The PDK used here is ASAP7 with modified .lib files: the timing, capacitance and power values were changed, while the .lef, .gds and wire RC files are unchanged. All results below are for the modified .lib, and differ from what the original PDK gives.

--- config.mk ---
export PLATFORM = asap7
export DESIGN_NAME = pwm_tone_sequencer
export DESIGN_NICKNAME = d
export VERILOG_FILES = /design/src/rtl/pwm_tone_sequencer.sv
export SDC_FILE = /design/constraint.sdc
export NUM_CORES = 1
export LEC_CHECK = 0
export BUFFER_PORTS_ARGS = -buffer_cell BUFx4_ASAP7_75t_R
export CORE_ASPECT_RATIO = 0.9
export CORE_MARGIN = 1.2
export CORE_UTILIZATION = 37
export CORNER = TC
export CTS_CLUSTER_SIZE = 10
export DETAILED_ROUTE_END_ITERATION = 6
export PLACE_DENSITY = 0.55
export SYNTH_ARGS = -nofsm -noshare
export SYNTH_HDL_FRONTEND = slang
export SYNTH_SLANG_ARGS = --single-unit
export TC_NLDM_LIB_FILES = /design/modified/asap7sc7p5t_AO_RVT_TT_nldm_211120.lib /design/modified/asap7sc7p5t_INVBUF_RVT_TT_nldm_220122.lib /design/modified/asap7sc7p5t_OA_RVT_TT_nldm_211120.lib /design/modified/asap7sc7p5t_SIMPLE_RVT_TT_nldm_211120.lib /design/modified/asap7sc7p5t_SEQ_RVT_TT_nldm_220123.lib
--- constraint.sdc ---
# times in ps, capacitances in fF
create_clock -name clk -period 630 [get_ports clk]
set_input_delay 63 -clock clk [delete_from_list [all_inputs] [get_ports clk]]
set_output_delay 63 -clock clk [all_outputs]
set_load 3 [all_outputs]
--- src/rtl/pwm_tone_sequencer.sv ---
// rtl/pwm_tone_sequencer.sv - note-sequence player driving a PWM beeper
// Plays ROM entries (code, length) with start/stop/pause, loop/one-shot and end marker.
module pwm_tone_sequencer #(
   parameter int ADDR_W     = 8,
   parameter int SEQ_LEN    = 112,
   parameter int CNT_W      = 20,
   parameter int LEN_W      = 8,
   parameter int TICK_CYC   = 6250000,
   parameter int DUTY_SHIFT = 2
) (
   input  logic              clk,
   input  logic              rst_n,
   input  logic              start,
   input  logic              stop,
   input  logic              pause,
   input  logic              loop_en,
   output logic [ADDR_W-1:0] rom_addr,
   input  logic [7:0]        rom_note,
   input  logic [LEN_W-1:0]  rom_len,
   output logic [7:0]        note_code,
   input  logic [CNT_W-1:0]  period,
   output logic              beep,
   output logic              busy,
   output logic              done
);

   localparam logic [1:0] S_IDLE  = 2'd0;
   localparam logic [1:0] S_FETCH = 2'd1;
   localparam logic [1:0] S_LOAD  = 2'd2;
   localparam logic [1:0] S_PLAY  = 2'd3;

   localparam int TICK_W = (TICK_CYC > 1) ? $clog2(TICK_CYC) : 1;
   localparam logic [TICK_W-1:0] TICK_LAST = TICK_W'(TICK_CYC - 1);
   localparam logic [ADDR_W-1:0] ADDR_LAST = ADDR_W'(SEQ_LEN - 1);

   logic [1:0]        state;
   logic [LEN_W-1:0]  len_reg;
   logic [LEN_W-1:0]  unit_cnt;
   logic [TICK_W-1:0] tick_cnt;
   logic [CNT_W-1:0]  pwm_cnt;
   logic [CNT_W-1:0]  duty;
   logic              tick_wrap;
   logic              note_end;
   logic              pwm_wrap;
   logic              tone_on;

   assign duty      = period >> DUTY_SHIFT;
   assign tick_wrap = (tick_cnt == TICK_LAST);
   assign note_end  = tick_wrap && (unit_cnt == len_reg - LEN_W'(1));
   // A shrinking period can leave pwm_cnt beyond the new end; restart from 0 then.
   assign pwm_wrap  = (period == '0) || (pwm_cnt >= period - CNT_W'(1));
   assign tone_on   = (note_code != 8'd0) && (period != '0) && (pwm_cnt >= duty);

   always_ff @(posedge clk or negedge rst_n) begin
      if (!rst_n) begin
         state     <= S_IDLE;
         rom_addr  <= '0;
         note_code <= '0;
         len_reg   <= '0;
         unit_cnt  <= '0;
         tick_cnt  <= '0;
         pwm_cnt   <= '0;
         beep      <= 1'b0;
         busy      <= 1'b0;
         done      <= 1'b0;
      end else begin
         done <= 1'b0;
         beep <= 1'b0;
         busy <= (state != S_IDLE);
         if (stop) begin
            state    <= S_IDLE;
            rom_addr <= '0;
            busy     <= 1'b0;
         end else begin
            case (state)
               S_IDLE: begin
                  if (start) begin
                     state    <= S_FETCH;
                     rom_addr <= '0;
                  end
               end
               S_FETCH: state <= S_LOAD;
               S_LOAD: begin
                  note_code <= rom_note;
                  len_reg   <= rom_len;
                  tick_cnt  <= '0;
                  unit_cnt  <= '0;
                  pwm_cnt   <= '0;
                  if (rom_len == '0) begin
                     if (loop_en) begin
                        rom_addr <= '0;
                        state    <= S_FETCH;
                     end else begin
                        state <= S_IDLE;
                        done  <= 1'b1;
                     end
                  end else begin
                     state <= S_PLAY;
                  end
               end
               S_PLAY: begin
                  if (!pause) begin
                     if (note_end) begin
                        if (rom_addr == ADDR_LAST) begin
                           if (loop_en) begin
                              rom_addr <= '0;
                              state    <= S_FETCH;
                           end else begin
                              state <= S_IDLE;
                              done  <= 1'b1;
                           end
                        end else begin
                           rom_addr <= rom_addr + ADDR_W'(1);
                           state    <= S_FETCH;
                        end
                     end else begin
                        if (tick_wrap) begin
                           tick_cnt <= '0;
                           unit_cnt <= unit_cnt + LEN_W'(1);
                        end else begin
                           tick_cnt <= tick_cnt + TICK_W'(1);
                        end
                        pwm_cnt <= pwm_wrap ? '0 : pwm_cnt + CNT_W'(1);
                        beep    <= tone_on;
                     end
                  end
               end
               default: state <= S_IDLE;
            endcase
         end
      end
   end

endmodule

--- asap7_excerpts/config.mk ---
# From asap7/config.mk (excerpt)
# A value set with ?= is a default, which the design's own settings replace.
export DONT_USE_CELLS          = *x1p*_ASAP7* *xp*_ASAP7*
export DONT_USE_CELLS          += SDF* ICG*
export IO_PLACER_H             ?= M4
export IO_PLACER_V             ?= M5
export PLACE_DENSITY ?= 0.60
export MIN_ROUTING_LAYER       ?= M2
export MIN_CLK_ROUTING_LAYER   ?= M4
export MAX_ROUTING_LAYER       ?= M7
--- asap7_excerpts/tech.lef ---
# From asap7/lef/asap7_tech_1x_201209.lef (excerpt)
LAYER M1
  TYPE ROUTING ;
  DIRECTION VERTICAL ;
  PITCH 0.036 ;
  WIDTH 0.018 ;
END M1
LAYER M2
  TYPE ROUTING ;
  DIRECTION HORIZONTAL ;
  WIDTH 0.018 ;
  PITCH 0.045 0.036 ;
END M2
LAYER M3
  TYPE ROUTING ;
  DIRECTION VERTICAL ;
  PITCH 0.036 ;
  WIDTH 0.018 ;
END M3
LAYER M4
  TYPE ROUTING ;
  DIRECTION HORIZONTAL ;
  PITCH 0.048 ;
  WIDTH 0.024 ;
END M4
LAYER M5
  TYPE ROUTING ;
  DIRECTION VERTICAL ;
  PITCH 0.048 ;
  WIDTH 0.024 ;
END M5
LAYER M6
  TYPE ROUTING ;
  DIRECTION HORIZONTAL ;
  PITCH 0.064 ;
  WIDTH 0.032 ;
END M6
LAYER M7
  TYPE ROUTING ;
  DIRECTION VERTICAL ;
  PITCH 0.064 ;
  WIDTH 0.032 ;
  TYPE ROUTING ;
  DIRECTION VERTICAL ;
END M7
# From asap7/lef/asap7sc7p5t_28_R_1x_220121a.lef (excerpt)
SITE asap7sc7p5t
  CLASS CORE ;
  SIZE 0.054 BY 0.270 ;
END asap7sc7p5t
--- asap7_excerpts/setRC.tcl ---
# From asap7/setRC.tcl (excerpt)
# kohm/um and fF/um, for estimates until the routed wires are extracted.
set_layer_rc -layer M2 -resistance 4.62311E-02 -capacitance 1.84542E-01
set_layer_rc -layer M3 -resistance 3.63251E-02 -capacitance 1.53955E-01
set_layer_rc -layer M4 -resistance 2.03083E-02 -capacitance 1.89434E-01
set_layer_rc -layer M5 -resistance 1.93005E-02 -capacitance 1.71593E-01
set_layer_rc -layer M6 -resistance 1.18619E-02 -capacitance 1.76146E-01
set_layer_rc -layer M7 -resistance 1.25311E-02 -capacitance 1.47030E-01
set_wire_rc -signal -resistance 3.23151E-02 -capacitance 1.73323E-01
set_wire_rc -clock -resistance 5.13971E-02 -capacitance 1.44549E-01
--- asap7_excerpts/modified/cells.lib ---
/* Modified .lib (not the original ASAP7 values) */
/* An excerpt, not the whole library; the values are the modified ones that the flow read. It holds,
   for a selection of cell families, the type with the most total area after synthesis of run 1.
   Some cells of the worst setup path after layout of run 1 are included. Some of that path's arcs
   have their delay table, with only the index points near the path's slews and loads. Where several
   tables fit an arc's edges, the slowest sets its delay; tables that set no delay on this path are
   left out. The other tables are samples, cut to their first index points. Units and nominal
   conditions, the same in each file, are given once. Other cells, attributes and tables are
   omitted. */
/* /design/modified/asap7sc7p5t_AO_RVT_TT_nldm_211120.lib (modified) */
library (asap7sc7p5t_AO_RVT_TT_nldm_211120) {
  delay_model : table_lookup;
  capacitive_load_unit (1,ff);
  leakage_power_unit : "1pW";
  time_unit : "1ps";
  voltage_unit : "1V";
  nom_voltage : 0.7;
  lu_table_template (delay_template_7x7_x1) {
    variable_1 : input_net_transition;
    variable_2 : total_output_net_capacitance;
  }
  power_lut_template (power_template_7x7_x1) {
    variable_1 : input_transition_time;
    variable_2 : total_output_net_capacitance;
  }
  cell (AO21x1_ASAP7_75t_R) {
    area : 0.08748;
    leakage_power () {
      value : 66.7332;
    }
    pin (Y) {
      direction : output;
      function : "(A1 * A2) + (B)";
      internal_power () {
        related_pin : "B";
        when : "(!A1 * !A2)";
        rise_power (power_template_7x7_x1) {
          index_1 ("5, 10");
          index_2 ("0.72, 1.44");
          values ( \
            "0.115222, 0.119844", \
            "0.11048, 0.11484" \
          );
        }
      }
    }
    pin (A1) {
      direction : input;
      capacitance : 0.611627;
    }
    pin (A2) {
      direction : input;
      capacitance : 0.627022;
    }
    pin (B) {
      direction : input;
      capacitance : 0.627811;
    }
  }
  cell (AO221x2_ASAP7_75t_R) {
    area : 0.16038;
    pin (Y) {
      direction : output;
      function : "(A1 * A2) + (B1 * B2) + (C)";
      timing () {
        related_pin : "C";
        timing_sense : positive_unate;
        timing_type : combinational;
        when : "(A1 * !A2 * !B1 * !B2)";
        cell_rise (delay_template_7x7_x1) {
          index_1 ("10, 20, 40");
          index_2 ("1.44, 2.88");
          values ( \
            "20.8534, 24.1458", \
            "24.1438, 27.4119", \
            "30.0314, 33.3385" \
          );
        }
      }
    }
    pin (A1) {
      direction : input;
      capacitance : 0.518485;
    }
    pin (A2) {
      direction : input;
      capacitance : 0.480847;
    }
    pin (B1) {
      direction : input;
      capacitance : 0.569315;
    }
    pin (B2) {
      direction : input;
      capacitance : 0.533188;
    }
    pin (C) {
      direction : input;
      capacitance : 0.529411;
    }
  }
}
/* /design/modified/asap7sc7p5t_INVBUF_RVT_TT_nldm_220122.lib (modified) */
library (asap7sc7p5t_INVBUF_RVT_TT_nldm_211120) {
  lu_table_template (delay_template_7x7_x1) {
    variable_1 : input_net_transition;
    variable_2 : total_output_net_capacitance;
  }
  power_lut_template (power_template_7x7_x1) {
    variable_1 : input_transition_time;
    variable_2 : total_output_net_capacitance;
  }
  cell (BUFx2_ASAP7_75t_R) {
    area : 0.0729;
    leakage_power () {
      value : 84.5841;
    }
    pin (Y) {
      direction : output;
      function : "A";
      timing () {
        related_pin : "A";
        timing_sense : positive_unate;
        timing_type : combinational;
        cell_rise (delay_template_7x7_x1) {
          index_1 ("5, 10");
          index_2 ("1.44, 2.88, 5.76");
          values ( \
            "19.5386, 23.364, 30.2573", \
            "21.5895, 25.3346, 32.3542" \
          );
        }
      }
    }
    pin (A) {
      direction : input;
      capacitance : 0.502222;
    }
  }
  cell (INVx1_ASAP7_75t_R) {
    area : 0.04374;
    leakage_power () {
      value : 54.2283;
    }
    pin (Y) {
      direction : output;
      function : "!A";
      timing () {
        related_pin : "A";
        timing_sense : negative_unate;
        timing_type : combinational;
        cell_rise (delay_template_7x7_x1) {
          index_1 ("5, 10");
          index_2 ("0.72, 1.44, 2.88");
          values ( \
            "9.9463, 14.1714, 22.4287", \
            "12.5271, 16.7269, 24.9306" \
          );
        }
      }
      internal_power () {
        related_pin : "A";
        rise_power (power_template_7x7_x1) {
          index_1 ("5, 10");
          index_2 ("0.72, 1.44");
          values ( \
            "0.122792, 0.126005", \
            "0.117399, 0.12043" \
          );
        }
      }
    }
    pin (A) {
      direction : input;
      capacitance : 0.762511;
    }
  }
}
/* /design/modified/asap7sc7p5t_OA_RVT_TT_nldm_211120.lib (modified) */
library (asap7sc7p5t_OA_RVT_TT_nldm_211120) {
  lu_table_template (delay_template_7x7_x1) {
    variable_1 : input_net_transition;
    variable_2 : total_output_net_capacitance;
  }
  cell (OAI21x1_ASAP7_75t_R) {
    area : 0.11664;
    leakage_power () {
      value : 96.6586;
    }
    pin (Y) {
      direction : output;
      function : "(!A1 * !A2) + (!B)";
      timing () {
        related_pin : "A1";
        timing_sense : negative_unate;
        timing_type : combinational;
        cell_rise (delay_template_7x7_x1) {
          index_1 ("5, 10, 20");
          index_2 ("0.72, 1.44");
          values ( \
            "9.7117, 12.3905", \
            "11.1377, 13.8434", \
            "14.0955, 16.9416" \
          );
        }
      }
    }
    pin (A1) {
      direction : input;
      capacitance : 1.04566;
    }
    pin (A2) {
      direction : input;
      capacitance : 0.895347;
    }
    pin (B) {
      direction : input;
      capacitance : 1.17565;
    }
  }
}
/* /design/modified/asap7sc7p5t_SIMPLE_RVT_TT_nldm_211120.lib (modified) */
library (asap7sc7p5t_SIMPLE_RVT_TT_nldm_211120) {
  lu_table_template (delay_template_7x7_x1) {
    variable_1 : input_net_transition;
    variable_2 : total_output_net_capacitance;
  }
  cell (AND3x1_ASAP7_75t_R) {
    area : 0.08748;
    leakage_power () {
      value : 66.5016;
    }
    pin (Y) {
      direction : output;
      function : "(A * B * C)";
      timing () {
        related_pin : "C";
        timing_sense : positive_unate;
        timing_type : combinational;
        cell_rise (delay_template_7x7_x1) {
          index_1 ("20, 40");
          index_2 ("0.72, 1.44, 2.88");
          values ( \
            "40.8762, 46.7362, 56.8557", \
            "45.4322, 51.436, 61.7074" \
          );
        }
      }
    }
    pin (A) {
      direction : input;
      capacitance : 0.583857;
    }
    pin (B) {
      direction : input;
      capacitance : 0.547485;
    }
    pin (C) {
      direction : input;
      capacitance : 0.546767;
    }
  }
  cell (MAJx2_ASAP7_75t_R) {
    area : 0.13122;
    leakage_power () {
      value : 176.977;
    }
    pin (Y) {
      direction : output;
      function : "(A * B) + (A * C) + (B * C)";
      timing () {
        related_pin : "A";
        timing_sense : positive_unate;
        timing_type : combinational;
        cell_rise (delay_template_7x7_x1) {
          index_1 ("5, 10, 20");
          index_2 ("1.44, 2.88");
          values ( \
            "22.4607, 26.4463", \
            "23.9896, 27.9673", \
            "27.3423, 31.3044" \
          );
        }
      }
    }
    pin (A) {
      direction : input;
      capacitance : 0.681285;
    }
    pin (B) {
      direction : input;
      capacitance : 1.28559;
    }
    pin (C) {
      direction : input;
      capacitance : 1.09327;
    }
  }
  cell (NAND2x1_ASAP7_75t_R) {
    area : 0.08748;
    leakage_power () {
      value : 74.8131;
    }
    pin (Y) {
      direction : output;
      function : "(!A) + (!B)";
      timing () {
        related_pin : "A";
        timing_sense : negative_unate;
        timing_type : combinational;
        cell_rise (delay_template_7x7_x1) {
          index_1 ("5, 10");
          index_2 ("0.72, 1.44, 2.88");
          values ( \
            "14.943, 19.2115, 27.5368", \
            "17.4132, 21.8218, 30.1193" \
          );
        }
      }
    }
    pin (A) {
      direction : input;
      capacitance : 0.940674;
    }
    pin (B) {
      direction : input;
      capacitance : 0.940814;
    }
  }
  cell (NOR2x1_ASAP7_75t_R) {
    area : 0.08748;
    leakage_power () {
      value : 44.3139;
    }
    pin (Y) {
      direction : output;
      function : "(!A * !B)";
      timing () {
        related_pin : "B";
        timing_sense : negative_unate;
        timing_type : combinational;
        cell_rise (delay_template_7x7_x1) {
          index_1 ("40, 80");
          index_2 ("1.44, 2.88");
          values ( \
            "20.618, 28.1392", \
            "26.6216, 36.6638" \
          );
        }
      }
    }
    pin (A) {
      direction : input;
      capacitance : 1.24169;
    }
    pin (B) {
      direction : input;
      capacitance : 1.2613;
    }
  }
  cell (OR3x1_ASAP7_75t_R) {
    area : 0.08748;
    leakage_power () {
      value : 111.629;
    }
    pin (Y) {
      direction : output;
      function : "(A) + (B) + (C)";
    }
    pin (A) {
      direction : input;
      capacitance : 0.573764;
    }
    pin (B) {
      direction : input;
      capacitance : 0.53647;
    }
    pin (C) {
      direction : input;
      capacitance : 0.536748;
    }
  }
  cell (OR5x1_ASAP7_75t_R) {
    area : 0.11664;
    pin (Y) {
      direction : output;
      function : "(A) + (B) + (C) + (D) + (E)";
      timing () {
        related_pin : "E";
        timing_sense : positive_unate;
        timing_type : combinational;
        cell_fall (delay_template_7x7_x1) {
          index_1 ("20, 40, 80");
          index_2 ("1.44, 2.88");
          values ( \
            "67.2349, 76.4804", \
            "71.3552, 80.5876", \
            "77.6178, 86.9791" \
          );
        }
      }
    }
    pin (A) {
      direction : input;
      capacitance : 0.501161;
    }
    pin (B) {
      direction : input;
      capacitance : 0.455577;
    }
    pin (C) {
      direction : input;
      capacitance : 0.453966;
    }
    pin (D) {
      direction : input;
      capacitance : 0.454577;
    }
    pin (E) {
      direction : input;
      capacitance : 0.490766;
    }
  }
  cell (TIEHIx1_ASAP7_75t_R) {
    area : 0.04374;
    leakage_power () {
      value : 0.710235;
    }
    pin (H) {
      direction : output;
      function : "1";
    }
  }
  cell (XNOR2x2_ASAP7_75t_R) {
    area : 0.16038;
    leakage_power () {
      value : 139.557;
    }
    pin (Y) {
      direction : output;
      function : "(A * B) + (!A * !B)";
      timing () {
        related_pin : "A";
        timing_sense : positive_unate;
        timing_type : combinational;
        when : "B";
        cell_rise (delay_template_7x7_x1) {
          index_1 ("5, 10");
          index_2 ("1.44, 2.88");
          values ( \
            "36.1974, 42.3063", \
            "38.106, 44.214" \
          );
        }
      }
    }
    pin (A) {
      direction : input;
      capacitance : 0.904569;
    }
    pin (B) {
      direction : input;
      capacitance : 0.874524;
    }
  }
}
/* /design/modified/asap7sc7p5t_SEQ_RVT_TT_nldm_220123.lib (modified) */
library (asap7sc7p5t_SEQ_RVT_TT_nldm_220123) {
  lu_table_template (delay_template_7x7) {
    variable_1 : input_net_transition;
    variable_2 : total_output_net_capacitance;
  }
  power_lut_template (passive_power_template_7x1) {
    variable_1 : input_transition_time;
  }
  cell (DFFASRHQNx1_ASAP7_75t_R) {
    area : 0.37908;
    leakage_power () {
      value : 248.157;
    }
    pin (QN) {
      direction : output;
      function : "IQN";
      timing () {
        related_pin : "CLK";
        timing_sense : non_unate;
        timing_type : rising_edge;
        cell_fall (delay_template_7x7) {
          index_1 ("20, 40, 80");
          index_2 ("0.72, 1.44");
          values ( \
            "95.8333, 105.572", \
            "105.282, 115.033", \
            "118.974, 128.757" \
          );
        }
      }
    }
    pin (CLK) {
      direction : input;
      capacitance : 0.532334;
      internal_power () {
        when : "(!D * !RESETN * !SETN * !QN)";
        rise_power (passive_power_template_7x1) {
          index_1 ("5, 10");
          values ( \
            "0.307066, 0.303724" \
          );
        }
      }
    }
    pin (D) {
      direction : input;
      capacitance : 0.645931;
    }
    pin (RESETN) {
      direction : input;
      capacitance : 0.850758;
    }
    pin (SETN) {
      direction : input;
      capacitance : 1.24137;
    }
    ff (IQN,IQNN) {
      clear : "!SETN";
      clocked_on : "CLK";
      next_state : "!D";
      preset : "!RESETN";
    }
  }
}
Results with the modified .lib:
; ---- Word level (Yosys, flattened, before mapping)
; Cells that the tools add are included.
[classes]
bitwise_logic = 1
n_reduce_logical = 17
add_sub_neg = 6
n_shift = 0
order_cmp = 2
eq_ne = 13
multipliers = 0
muxes = 40
div = 0
[ops]
columns = cell, n
row1 = 8-bit 2-to-1 mux, 10
row2 = 23-bit 2-to-1 mux, 3
row3 = 20-bit 2-to-1 mux, 3
row4 = 23-bit case mux with 2 select lines, 1
row5 = 20-bit case mux with 2 select lines, 1
row6 = 8-bit case mux with 3 select lines, 1
row7 = 23-bit by 1-bit adder with 23-bit output (second input constant), 1
row8 = 23-bit == test (second input constant), 1
row9 = 20-bit by 1-bit adder with 20-bit output (second input constant), 1
row10 = 20-bit by 18-bit >= comparator with 1-bit output, 1
row11 = 20-bit >= comparator, 1
row12 = 20-bit zero test, 1
row13 = 20-bit nonzero test, 1
row14 = 20-bit by 1-bit subtractor with 20-bit output (second input constant), 1
row15 = 8-bit by 1-bit adder with 8-bit output (second input constant), 2
row16 = 8-bit case mux with 2 select lines, 1
row17 = 1-bit 2-to-1 mux, 12
row18 = 2-bit 2-to-1 mux, 6
row19 = 3-bit inequality test (second input constant), 4
row20 = 5-bit AND reduction, 2
row21 = 8-bit by 7-bit == test with 1-bit output (second input constant), 1
row22 = 8-bit == test, 1
row23 = 8-bit zero test, 1
row24 = 2-bit case mux with 4 select lines, 1
row25 = other kinds (15), 21
[word_totals]
n_memories = 0
romBits = 0
reg_bits = 80
latch_bits = 0
ram_bits = 0

; ---- Logic depth before layout (Yosys ltp)
; Gate-level depths: netlist of run 1.
[logic_depth]
word_depth = 7
mapped_depth = 14
depth_no_buf = 11

; ---- Worst setup path after synthesis of run 1
; OpenSTA, ideal clock, no wires.
[synth_timing]
path_kind = register -> register
startpoint = register pwm_cnt[4]
endpoint = register pwm_cnt[19]
arrival_time_ps = 636.1
path_buffers = 0
path_stages_with_launch = 11
period_less_slack_ps = 671.0
path_slack_ps = -41.0
cell_sequence = DFFASRHQNx1 -> OR5x1 -> OR3x1 -> OR5x1 -> OR3x1 -> OR3x1 -> OR2x2 -> OR3x1 -> NOR2x1 -> AND3x1 -> AO221x2
[synth_between]
elab_chain_len = 6
[synth_rtl]
columns = item, line
row1 = "start, declared", 40  ; logic [CNT_W-1:0] pwm_cnt;
row2 = "start signal, assigned", 123  ; pwm_cnt <= pwm_wrap ? '0 : pwm_cnt + CNT_W'(1);
row3 = 20-bit >= comparator, 51  ; assign pwm_wrap = (period == '0) || (pwm_cnt >= period - CNT_W'(1));
row4 = 1-bit logical OR, 51
row5 = 20-bit 2-to-1 mux (*), 123
row6 = 20-bit 2-to-1 mux (*), 103  ; if (note_end) begin
row7 = 20-bit 2-to-1 mux (*), 102  ; if (!pause) begin
row8 = 20-bit case mux with 2 select lines (*), 75  ; case (state)
; Mark *: on every way between the ends. The rest lies on a longest branch, timed or not. The select of a mux whose other input is x is not followed.
; A chain may end at the register's enable or synchronous reset.

; ---- Worst setup path in the final report of run 1
[layout_timing]
startpoint = register pwm_cnt[0]
endpoint = register pwm_cnt[19]
; Same word-level chain as after synthesis.

; ---- Cells and area after synthesis of run 1, for the excerpt's cell types
[synth_cell_usage]
columns = lib_cell, n, area_um2
row1 = DFFASRHQNx1, 80, 30.326
row2 = AO21x1, 63, 5.511
row3 = INVx1, 78, 3.412
row4 = NOR2x1, 38, 3.324
row5 = OR3x1, 37, 3.237
row6 = BUFx2, 42, 3.062
row7 = AND3x1, 32, 2.799
row8 = XNOR2x2, 17, 2.726
row9 = OAI21x1, 23, 2.683
row10 = NAND2x1, 22, 1.925
row11 = OR5x1, 13, 1.516
row12 = MAJx2, 9, 1.181
row13 = AO221x2, 1, 0.160
row14 = TIEHIx1, 1, 0.044
row15 = types not in the excerpt (27), 203, 24.159
row16 = all cells, 659, 86.066

; ---- Worst setup path after layout of run 1, arc by arc
; With extracted wires. A load is pins plus wire; the timer also models wire resistance, so a delay can differ from the table's value at that load.
[layout_launch]
path_kind = register -> register
launch_clk_at_ps = 77.3
[layout_arcs]
columns = lib_cell, pins, edges, input_wire_delay_ps, input_transition_ps, fanout, output_load_fF, cell_delay_ps
row1 = DFFASRHQNx1, CLK to QN, rise to fall, 0.0, 36.6, 2, 1.40, 112.8
row2 = OR5x1, E to Y, fall to fall, 0.1, 45.4, 2, 1.67, 73.6
row3 = OR3x1, C to Y, fall to fall, 0.2, 30.2, 2, 1.32, 45.7
row4 = OR5x1, A to Y, fall to fall, 0.1, 21.3, 2, 1.79, 58.7
row5 = OR3x1, C to Y, fall to fall, 0.3, 31.3, 5, 3.70, 57.9
row6 = OR3x1, C to Y, fall to fall, 0.4, 44.5, 2, 1.37, 49.1
row7 = OR2x2, B to Y, fall to fall, 0.1, 23.8, 4, 3.91, 42.8
row8 = OR3x1, C to Y, fall to fall, 0.5, 25.7, 4, 3.36, 55.1
row9 = NOR2x1, B to Y, fall to rise, 0.2, 40.7, 2, 1.98, 23.5
row10 = AND3x1, C to Y, rise to rise, 0.1, 34.5, 1, 0.93, 45.9
row11 = AO221x2, C to Y, rise to rise, 0.1, 24.8, 1, 0.72, 23.9
[layout_capture]
arrival_time_ps = 668.7
required_time_ps = 682.5
path_slack_ps = 13.8

Results with the modified .lib:
==> results of run 1 <==
==> kinds of logic (layout without fill, tap and decap cells) <==
kind of cell,count (synthesis),in the layout,synth area share (%)
simple gates,236,236,25.8
compound gates,176,176,23.2
buf+inv,123,228,7.89
flops,80,80,35.2
xor+xnor,33,33,6.17
fa+ha+maj,10,10,1.61
other cells,1,80,0.0508
==> per-layer routing <==
metal  track usage, %  wire length (µm)  part of all wire, %  vias to the layer above
M1                  -                 -                    -                     2601
M2               16.7               770                   41                     3823
M3               14.8               907                   49                      303
M4               2.29               138                  7.4                       39
M5               1.37                40                  2.2                        0
M6                  0                 0                    0                        0
M7                  0                 0                    0                        -
==> power by group through the flow <==
stage                     sequential [mW]  clock, mW  combinational (mW)
after floorplan                     0.183          0               0.177
after global placement              0.184          0               0.233
after detailed placement            0.185          0               0.236
after CTS                           0.180      0.109               0.237
after global routing                0.182      0.114               0.250
final                               0.180      0.107               0.239
==> how the worst max path moves through the flow <==
stage	startpoint	to	cells after the start
5_1_grt	pwm_cnt[0]	pwm_cnt[19]	10
2_1_floorplan	pwm_cnt[3]	pwm_cnt[19]	10
3_3_place_gp	period[3]	pwm_cnt[6]	12
4_1_cts	len_reg[4]	tick_cnt[8]	10
6_report	pwm_cnt[0]	pwm_cnt[19]	10
3_5_place_dp	period[3]	pwm_cnt[6]	12
==> per-stage QoR <==
step / utilization, % / instance area [µm²]
after floorplan: - / 89.8
after global placement: 44.3 / 101
after detailed placement: 44.3 / 101
after CTS: 45.4 / 104
after global routing: 45.4 / 104
final: 45.4 / 104
==> timing repair <==
| action | CTS | global route |
|---|---|---|
| hold endpoints to repair | 42 | 0 |
| endpoints found under the setup margin | 0 | 1 |
| hold buffers | 9 | 0 |
| setup buffers | 0 | 1 |
| gates resized for setup | 0 | 1 |
==> worst min-delay path: stages <==
cell     delay [ps]
BUFx2            15
BUFx4            28
AOI21x1          10
==> Yosys cell counts <==
cell,number
OA211x2,10
BUFx3,2
AO221x1,16
AOI21x1,5
OR5x1,13
TIEHIx1,1
OA222x2,1
AND4x1,10
XNOR2x1,1
XNOR2x2,17
AO32x1,12
AO21x1,63
OR2x2,24
OA21x2,21
AOI221x1,1
AO33x2,1
OR4x1,18
XOR2x2,15
OA22x2,1
NOR3x1,5
MAJx2,9
NOR2x1,38
FAx1,1
AND3x1,32
OA31x2,1
AO221x2,1
OR3x1,37
AO211x2,3
AO22x1,9
NAND3x1,4
NAND2x1,22
AOI211x1,2
BUFx6f,1
INVx1,78
OAI22x1,5
AND2x2,28
OAI21x1,23
AOI22x1,1
AND5x1,5
DFFASRHQNx1,80
BUFx2,42
==> layout make-up <==
| cell class | count | area, µm² |
|---|---|---|
| timing repair buffer | 134 | 12.6 |
| fill | 1177 | 125 |
| clock inverter | 7 | 0.904 |
| sequential | 80 | 30.3 |
| tie | 80 | 3.50 |
| inverter | 78 | 3.43 |
| tap | 106 | 3.09 |
| multi-input combinational | 455 | 49.2 |
| clock buffer | 9 | 0.919 |
==> out/results.ini, run 1 <==
[status]
status = complete, no violations

[floorplan]
rows = 53
dieWidth_um = 18.5
boundaryPins = 61
start_util_pct = 37.6
die_h_um = 16.9
fp.coreArea_um2 = 229
die_area_um2 = 312

[grt]
grt_overflow = 0
grt_pass1_vias = 6541
grt_use_total_pct = 7.26
grt_max_degree = 46
grt_pass1_wl_um = 3030

[final_layout]
nets = 881
reg.largest.list = tick_cnt x23, pwm_cnt x20
instances_no_fill = 949
area_growth_pct = 20.8
regMostFlops = tick_cnt
drive_above_1_share_pct = 33.7
n_antenna_cell = 0
layout_common_cells = DFFASRHQNx1, TIEHIx1, INVx1
largest_reg_flops = 23

[placed_design]
placed_cells = 923
place_congestion = 0.541
dpl_worst_slack_ps = -6.97
io_buffers = 60
dp_hpwl_um = 1430

[setup_path]
critPathTopFamily = simple AND/OR/NAND/NOR gates
timing.rr.end = pwm_cnt[19]
cp-start-kind = register
critPathKind = reg -> reg
cp_slowest_cell = DFFASRHQNx1
crit_buf_inv = 0
cp_max_fo = 5
cp.required_ps = 683
rr_worst_depth = 10
timing.rr.start = pwm_cnt[0]
path_cells = OR5x1 > OR3x1 > OR5x1 > OR3x1 > OR3x1 > OR2x2 > OR3x1 > NOR2x1 > AND3x1 > AO221x2
arrival_ps = 669
max_stage_delay_ps = 113
path_common_cell = OR3x1
worstSetupEndpointType = register
r2r_slack_ps = 14

[yosys]
syn_area_um2 = 86.1
synth-seq-cells = 80
syn_inst = 659
ys_warn_count = 1
yosysTopAreaCellShare_pct = 35.2
synth_seq_area_share_pct = 35.2
avgSynthCellArea_um2 = 0.131
synth_area_leaders = DFFASRHQNx1, AO21x1, INVx1, NOR2x1, OR3x1
yosysTopAreaCell = DFFASRHQNx1
yosys.cell_types.count = 41

[cts]
htreeDepth = 3
cts.sinks = 80
clock_path_buffers = 2
clk_latency_ps = 78
clk_pin_slew_ps = 37
clockRootBuffer = BUFx4
cts_buffers = 9
cts_tree = built

[timing]
finClkSkew_ps = 6.70
worst_pin_slew_ps = 203
drv_slew = 0
setup_tns_ps = 0
setup_violations = 0
fmax_mhz = 1620
setup_ws_ps = 13.8
min_period_ps = 616
whs_ps = 6.01
slew_headroom_pct = 36.6
rsz0062_at_grt = false
min_period_over_period_pct = 97.8
report.final.hold_viol_count = 0

[drt]
drt-initial-drc-count = 125
wl_um = 1860
via_per_inst = 7.13
wl_per_cell_um = 1.96
num_vias = 6766
ant_nets = 0
firstDrtPassIters = 4
drc_errors = 0

[power]
leakage_nw = 61.4
power_density_mw_per_mm2 = 5050
p_sw_share_pct = 40.7
clockPowerShare_pct = 20.4
seqPwrFrac_pct = 34.2
switchingPower_uw = 214
pwr-share-comb_pct = 45.4
ir_drop_mv = 1.83
power_uw = 525
p_int_uw = 312

[flow_run]
cap_violations = 0

[min_path]
worstHoldStart = stop
hold_end = done
hold_depth = 3
holdCritPathClass = in -> reg

(Power assumes the default switching activity.)
==> run 2: changes to the inputs <==
SETUP_SLACK_MARGIN = 20.0   (was unset)
Results with the modified .lib:
==> run 2 against run 1 <==
Compared with the run above: flip-flop and latch count is the same; non-clock buffer count grew 12; worst hold slack gained 3.1 ps; critical path depth shrank 1; count of clock-buffer cells in the layout is the same; combinational power is essentially flat; via count grew 0.27%; first-iteration DRC count grew 37%; power shrank 2.7%; setup slack gained 12 ps.
==> out/results.ini, run 2 (synthesis gave the netlist of run 1 again) <==
[power]
leakage_nw = 62.8  ; +2.2%
power_density_mw_per_mm2 = 4880  ; -3.5%
power_uw = 511  ; -2.7%
ir_drop_mv = 1.57  ; -14%

[setup_path]
cp-start-kind = register
cp.required_ps = 679  ; -4 ps
crit_buf_inv = 0  ; unchanged
critPathTopFamily = simple AND/OR/NAND/NOR gates
worstSetupEndpointType = register
critPathKind = reg -> reg
path_cells = OR5x1 > OR5x1 > OR3x1 > AND2x4 > AO21x1 > OR5x1 > OR3x1 > XOR2x2 > AND2x2
cp_max_fo = 4  ; -1
arrival_ps = 653  ; -16 ps
cp_slowest_cell = DFFASRHQNx1
max_stage_delay_ps = 110  ; -3 ps
path_common_cell = OR5x1

[grt]
grt_overflow = 0  ; unchanged
grt_use_total_pct = 7.19  ; -0.066 points
grt_pass1_wl_um = 3010  ; -0.79%
grt_max_degree = 46  ; unchanged
grt_pass1_vias = 6297  ; -3.7%

[drt]
ant_nets = 0  ; unchanged
drt-initial-drc-count = 171  ; +37%
wl_um = 1850  ; -0.43%
via_per_inst = 7.06  ; -0.99%
drc_errors = 0  ; unchanged
wl_per_cell_um = 1.92  ; -1.7%
firstDrtPassIters = 4  ; unchanged
num_vias = 6784  ; +0.27%

[timing]
min_period_over_period_pct = 95.9  ; -1.9 points
worst_pin_slew_ps = 179  ; -23.9 ps
setup_tns_ps = 0  ; unchanged
slew_headroom_pct = 44.1  ; +7.5 points
drv_slew = 0  ; unchanged
report.final.hold_viol_count = 0  ; unchanged
finClkSkew_ps = 5.49  ; -1.21 ps
setup_violations = 0  ; unchanged
min_period_ps = 604  ; -11.8 ps
fmax_mhz = 1650  ; +2.0%
rsz0062_at_grt = true

[final_layout]
drive_above_1_share_pct = 35.0  ; +1.3 points
instances_no_fill = 961  ; +1.3%
multi_input_area_um2 = 49.3  ; +0.30%
fillers = 1154  ; -2.0%
regArea_um2 = 30.3  ; unchanged
fin_util_pct = 45.8  ; +0.37 points
largest_reg_flops = 23  ; unchanged
area_growth_pct = 21.8
nets = 894  ; +1.5%
layout_common_cells = DFFASRHQNx1, TIEHIx1, INVx1
n_antenna_cell = 0  ; unchanged
reg.largest.list = tick_cnt x23, pwm_cnt x20
regMostFlops = tick_cnt

[floorplan]
die_area_um2 = 312  ; unchanged
start_util_pct = 37.6  ; unchanged
boundaryPins = 61  ; unchanged
die_h_um = 16.9  ; unchanged
rows = 53  ; unchanged
fp.coreArea_um2 = 229  ; unchanged
dieWidth_um = 18.5  ; unchanged

[placed_design]
io_buffers = 60  ; unchanged
dp_hpwl_um = 1410  ; -1.6%
place_congestion = 0.541  ; about the same
placed_cells = 920  ; -0.33%

[status]
status = complete, no violations

[cts]
htreeDepth = 3  ; unchanged
clk_pin_slew_ps = 32  ; -4 ps
clockRootBuffer = BUFx4
cts_buffers = 9  ; unchanged
clock_path_buffers = 2  ; unchanged
clk_latency_ps = 76  ; -2 ps
cts_tree = built
cts.sinks = 80  ; unchanged

[flow_run]
cap_violations = 0  ; unchanged

[min_path]
holdCritPathClass = in -> async

[run 2: worst paths after layout]
| kind | from | to | slack [ps] | depth (start not counted) |
|---|---|---|---|---|
| worst max-delay path | tick_cnt[20] | unit_cnt[7] | 26 | 9 |
| worst min-delay path | rst_n | unit_cnt[7] | 9 | 3 |
| worst max register to register | tick_cnt[20] | unit_cnt[7] | 26 | 9 |
| worst min register to register | rom_addr[7] | rom_addr[7] | 93 | 1 |
| max in group asynchronous | rst_n | tick_cnt[19] | 485 | 4 |
| min in group clk | stop | done | 9 | 3 |
[run 2: stage by stage]
| stage | setup WS, ps | hold slack (ps) | area (µm²) |
|---|---|---|---|
| 3_5_place_dp | -11.9 | 68.0 | 101 |
| 4_1_cts | 20.9 | 6.35 | 103 |
| 2_1_floorplan | -30.0 | 27.7 | 90.2 |
| 6_report | 25.7 | 9.09 | 105 |
| 5_1_grt | 10.4 | 5.02 | 105 |
| 3_3_place_gp | 4.74 | 67.8 | 101 |
[run 2: per-layer routing]
metal	GRT usage, %	wire [µm]	part of all wire [%]	up-vias
M7	0	0	0	-
M6	0	0	0	0
M5	1.52	38	2.1	0
M4	2.02	136	7.4	34
M3	14.2	890	48	325
M2	17.3	784	42	3797
M1	-	-	-	2628
[run 2: where the power goes]
group / switching [mW] / internal [mW] / leakage (nW)
sequential: 0.0245 / 0.157 / 10.2
combinational: 0.118 / 0.118 / 51.5
clock: 0.0590 / 0.0339 / 1.13
total: 0.202 / 0.309 / 62.8
[run 2: what timing repair did]
action,4_1_cts,5_1_grt
setup endpoints to repair,1,9
cloned,0,1
gates resized for setup,0,3
hold buffers,10,0
setup buffers,1,14
pin swaps,0,9
hold endpoints to repair,42,0
[run 2: final cells by class]
type                            instances  share of cell area (%)
Multi-Input combinational cell        456                    47.1
Sequential cell                        80                    28.9
Timing Repair Buffer                  146                    13.1
Tie cell                               80                    3.34
Inverter                               78                    3.27
Tap cell                              106                    2.95
Clock buffer                            9                   0.877
Clock inverter                          6                   0.404
[run 2: worst register-to-register path: cells and delay by family (launching register included)]
family	cells	stage delay (ps)
AO/OA/AOI/OAI	1	26
AND/OR/NAND/NOR	7	382
flip-flops	1	110
XOR/XNOR	1	59
==> run 3: changes to the inputs <==
ABC_CLOCK_PERIOD_IN_PS = 630   (was unset)
CELL_PAD_IN_SITES_DETAIL_PLACEMENT = 0   (was unset)
CELL_PAD_IN_SITES_GLOBAL_PLACEMENT = 1   (was unset)
PLACE_DENSITY = 0.66   (was 0.55)
RECOVER_POWER = 50   (was unset)
Results with the modified .lib:
==> run 3 against run 2 <==
Compared with the run above: count of clock-buffer cells in the layout up 2; sequential share of layout area rose by 0.089 points; register-to-register slack improved by 3 ps; critical path type unchanged; sequential power about the same; non-clock buffer count is 2 lower; die area unchanged; critical endpoint unchanged.
==> out/results.ini, run 3 (synthesis gave the netlist of run 1 again) <==
[final_layout]
n_antenna_cell = 0  ; unchanged
layout_common_cells = DFFASRHQNx1, TIEHIx1, INVx1
area_growth_pct = 21.4
fin_util_pct = 45.7  ; -0.14 points
multi_input_area_um2 = 49.2  ; -0.21%
fillers = 1214  ; +5.2%
largest_reg_flops = 23  ; unchanged
reg.largest.list = tick_cnt x23, pwm_cnt x20
regArea_um2 = 30.3  ; unchanged
drive_above_1_share_pct = 34.8  ; -0.15 points
nets = 891  ; -0.34%
regMostFlops = tick_cnt

[floorplan]
boundaryPins = 61  ; unchanged
fp.coreArea_um2 = 229  ; unchanged
rows = 53  ; unchanged
dieWidth_um = 18.5  ; unchanged
die_h_um = 16.9  ; unchanged
die_area_um2 = 312  ; unchanged
start_util_pct = 37.6  ; unchanged

[setup_path]
cp_slowest_cell = DFFASRHQNx1
cp.required_ps = 678  ; about the same
critPathKind = reg -> reg
path_common_cell = OR5x1
critPathTopFamily = simple AND/OR/NAND/NOR gates
crit_buf_inv = 0  ; unchanged
path_cells = OR5x1 > OR5x1 > OR3x1 > AND2x4 > AO21x1 > OR5x1 > OR3x1 > XOR2x2 > AND2x2
worstSetupEndpointType = register
cp_max_fo = 5  ; +1
max_stage_delay_ps = 111  ; about the same
arrival_ps = 649  ; -4 ps
cp-start-kind = register

[timing]
worst_pin_slew_ps = 267  ; +87.8 ps
min_period_ps = 601  ; -3.40 ps
finClkSkew_ps = 6.64  ; +1.15 ps
slew_headroom_pct = 16.6  ; -27 points
drv_slew = 0  ; unchanged
report.final.hold_viol_count = 0  ; unchanged
rsz0062_at_grt = true
min_period_over_period_pct = 95.4  ; -0.54 points
setup_ws_ps = 29.1  ; +3.40 ps
setup_violations = 0  ; unchanged
fmax_mhz = 1660  ; +0.57%

[placed_design]
place_congestion = 0.560  ; +3.5%
io_buffers = 60  ; unchanged
dpl_worst_slack_ps = 4.75  ; +16.7 ps
dp_hpwl_um = 1410  ; +0.13%

[drt]
ant_nets = 0  ; unchanged
wl_per_cell_um = 1.93  ; +0.21%
dr_wl_m4_um = 142  ; +4.4%
wl_um = 1850  ; unchanged
via_per_inst = 7.14  ; +1.2%
wl_m3_um = 890  ; unchanged
wl_m2_um = 769  ; -1.9%
drt-initial-drc-count = 136  ; -20%
num_vias = 6848  ; +0.94%
drc_errors = 0  ; unchanged
firstDrtPassIters = 4  ; unchanged

[grt]
grt_overflow = 0  ; unchanged
grt_pass1_vias = 6324  ; +0.43%
grt_pass1_wl_um = 3010  ; -0.13%
grt_max_degree = 47  ; +2.2%
grt_use_total_pct = 7.16  ; -0.032 points

[cts]
clk_latency_ps = 77  ; about the same
cts.sinks = 80  ; unchanged
clock_path_buffers = 2  ; unchanged
cts_resized = 0  ; unchanged
htreeDepth = 3  ; unchanged
cts_buffers = 9  ; unchanged
clockRootBuffer = BUFx4
cts_tree = built
clk_pin_slew_ps = 31  ; -2 ps

[power]
leakage_nw = 62.1  ; -1.1%
ir_drop_mv = 1.61  ; +2.3%
power_density_mw_per_mm2 = 4960  ; +1.8%

[min_path]
holdCritPathClass = in -> reg

[flow_run]
cap_violations = 0  ; unchanged

[status]
status = complete, no violations

## run 3: cell count changes in the layout (fill, tap and decap cells not counted)
cell | before | now
BUFx2 | 10 | 11
BUFx3 | 71 | 73
BUFx4f | 1 | 0
BUFx6f | 4 | 2
INVx3 | 3 | 1
INVx4 | 1 | 2
OA21x2 | 22 | 21
## run 3: worst paths after layout
path | start | end | slack [ps] | cells past startpoint
max | tick_cnt[18] | unit_cnt[7] | 29 | 9
min | stop | done | 12 | 3
max reg2reg | tick_cnt[18] | unit_cnt[7] | 29 | 9
min reg2reg | rom_addr[7] | rom_addr[7] | 95 | 1
max in group asynchronous | rst_n | pwm_cnt[4] | 383 | 4
min in group asynchronous | rst_n | tick_cnt[11] | 42 | 3
## run 3: tightest hold or removal path, cell delays in order
cell and delay (ps):
BUFx2 15, BUFx4 29, AOI21x1 11
## run 3: what timing repair did
action / 4_1_cts / 5_1_grt
pin swaps: 3 / 10
setup buffers: 5 / 10
endpoints found under the setup margin: 4 / 5
endpoints found under the hold margin: 52 / 10
hold buffers: 8 / 1
## run 3: final cells by class
class                   instances  share of cell area [%]
clock buffers                  11                    1.12
clock inverters                 5                   0.349
inverters                      78                    3.28
multi-input cells             455                    47.1
flip-flops and latches         80                    29.0
well taps                     106                    2.96
tie cells                      80                    3.35
repair buffers                144                    12.8
## run 3: layer usage
layer / global-route usage, % / part of all wire (%)
M2: 17.4 / 42
M3: 14.0 / 48
M4: 1.97 / 7.7
M5: 1.56 / 2.5
M6: 0 / 0
M7: 0 / 0
## run 3: report_power, final
group          internal, mW  total, mW  leakage (nW)  switching [mW]
logic                 0.118      0.237          50.7           0.119
clock network        0.0413      0.100          1.27          0.0589
registers             0.157      0.181          10.2          0.0239
## run 3: per-stage QoR
stage	setup TNS, ps	power, mW	hold WS [ps]	std cells	instance area [µm²]
floorplan	-53.6	0.362	27.7	738	90.2
global placement	0	0.412	76.2	919	101
detailed placement	0	0.415	76.4	919	101
CTS	0	0.522	2.94	948	104
global route	0	0.539	7.11	959	104
finish	0	0.519	12.5	959	104
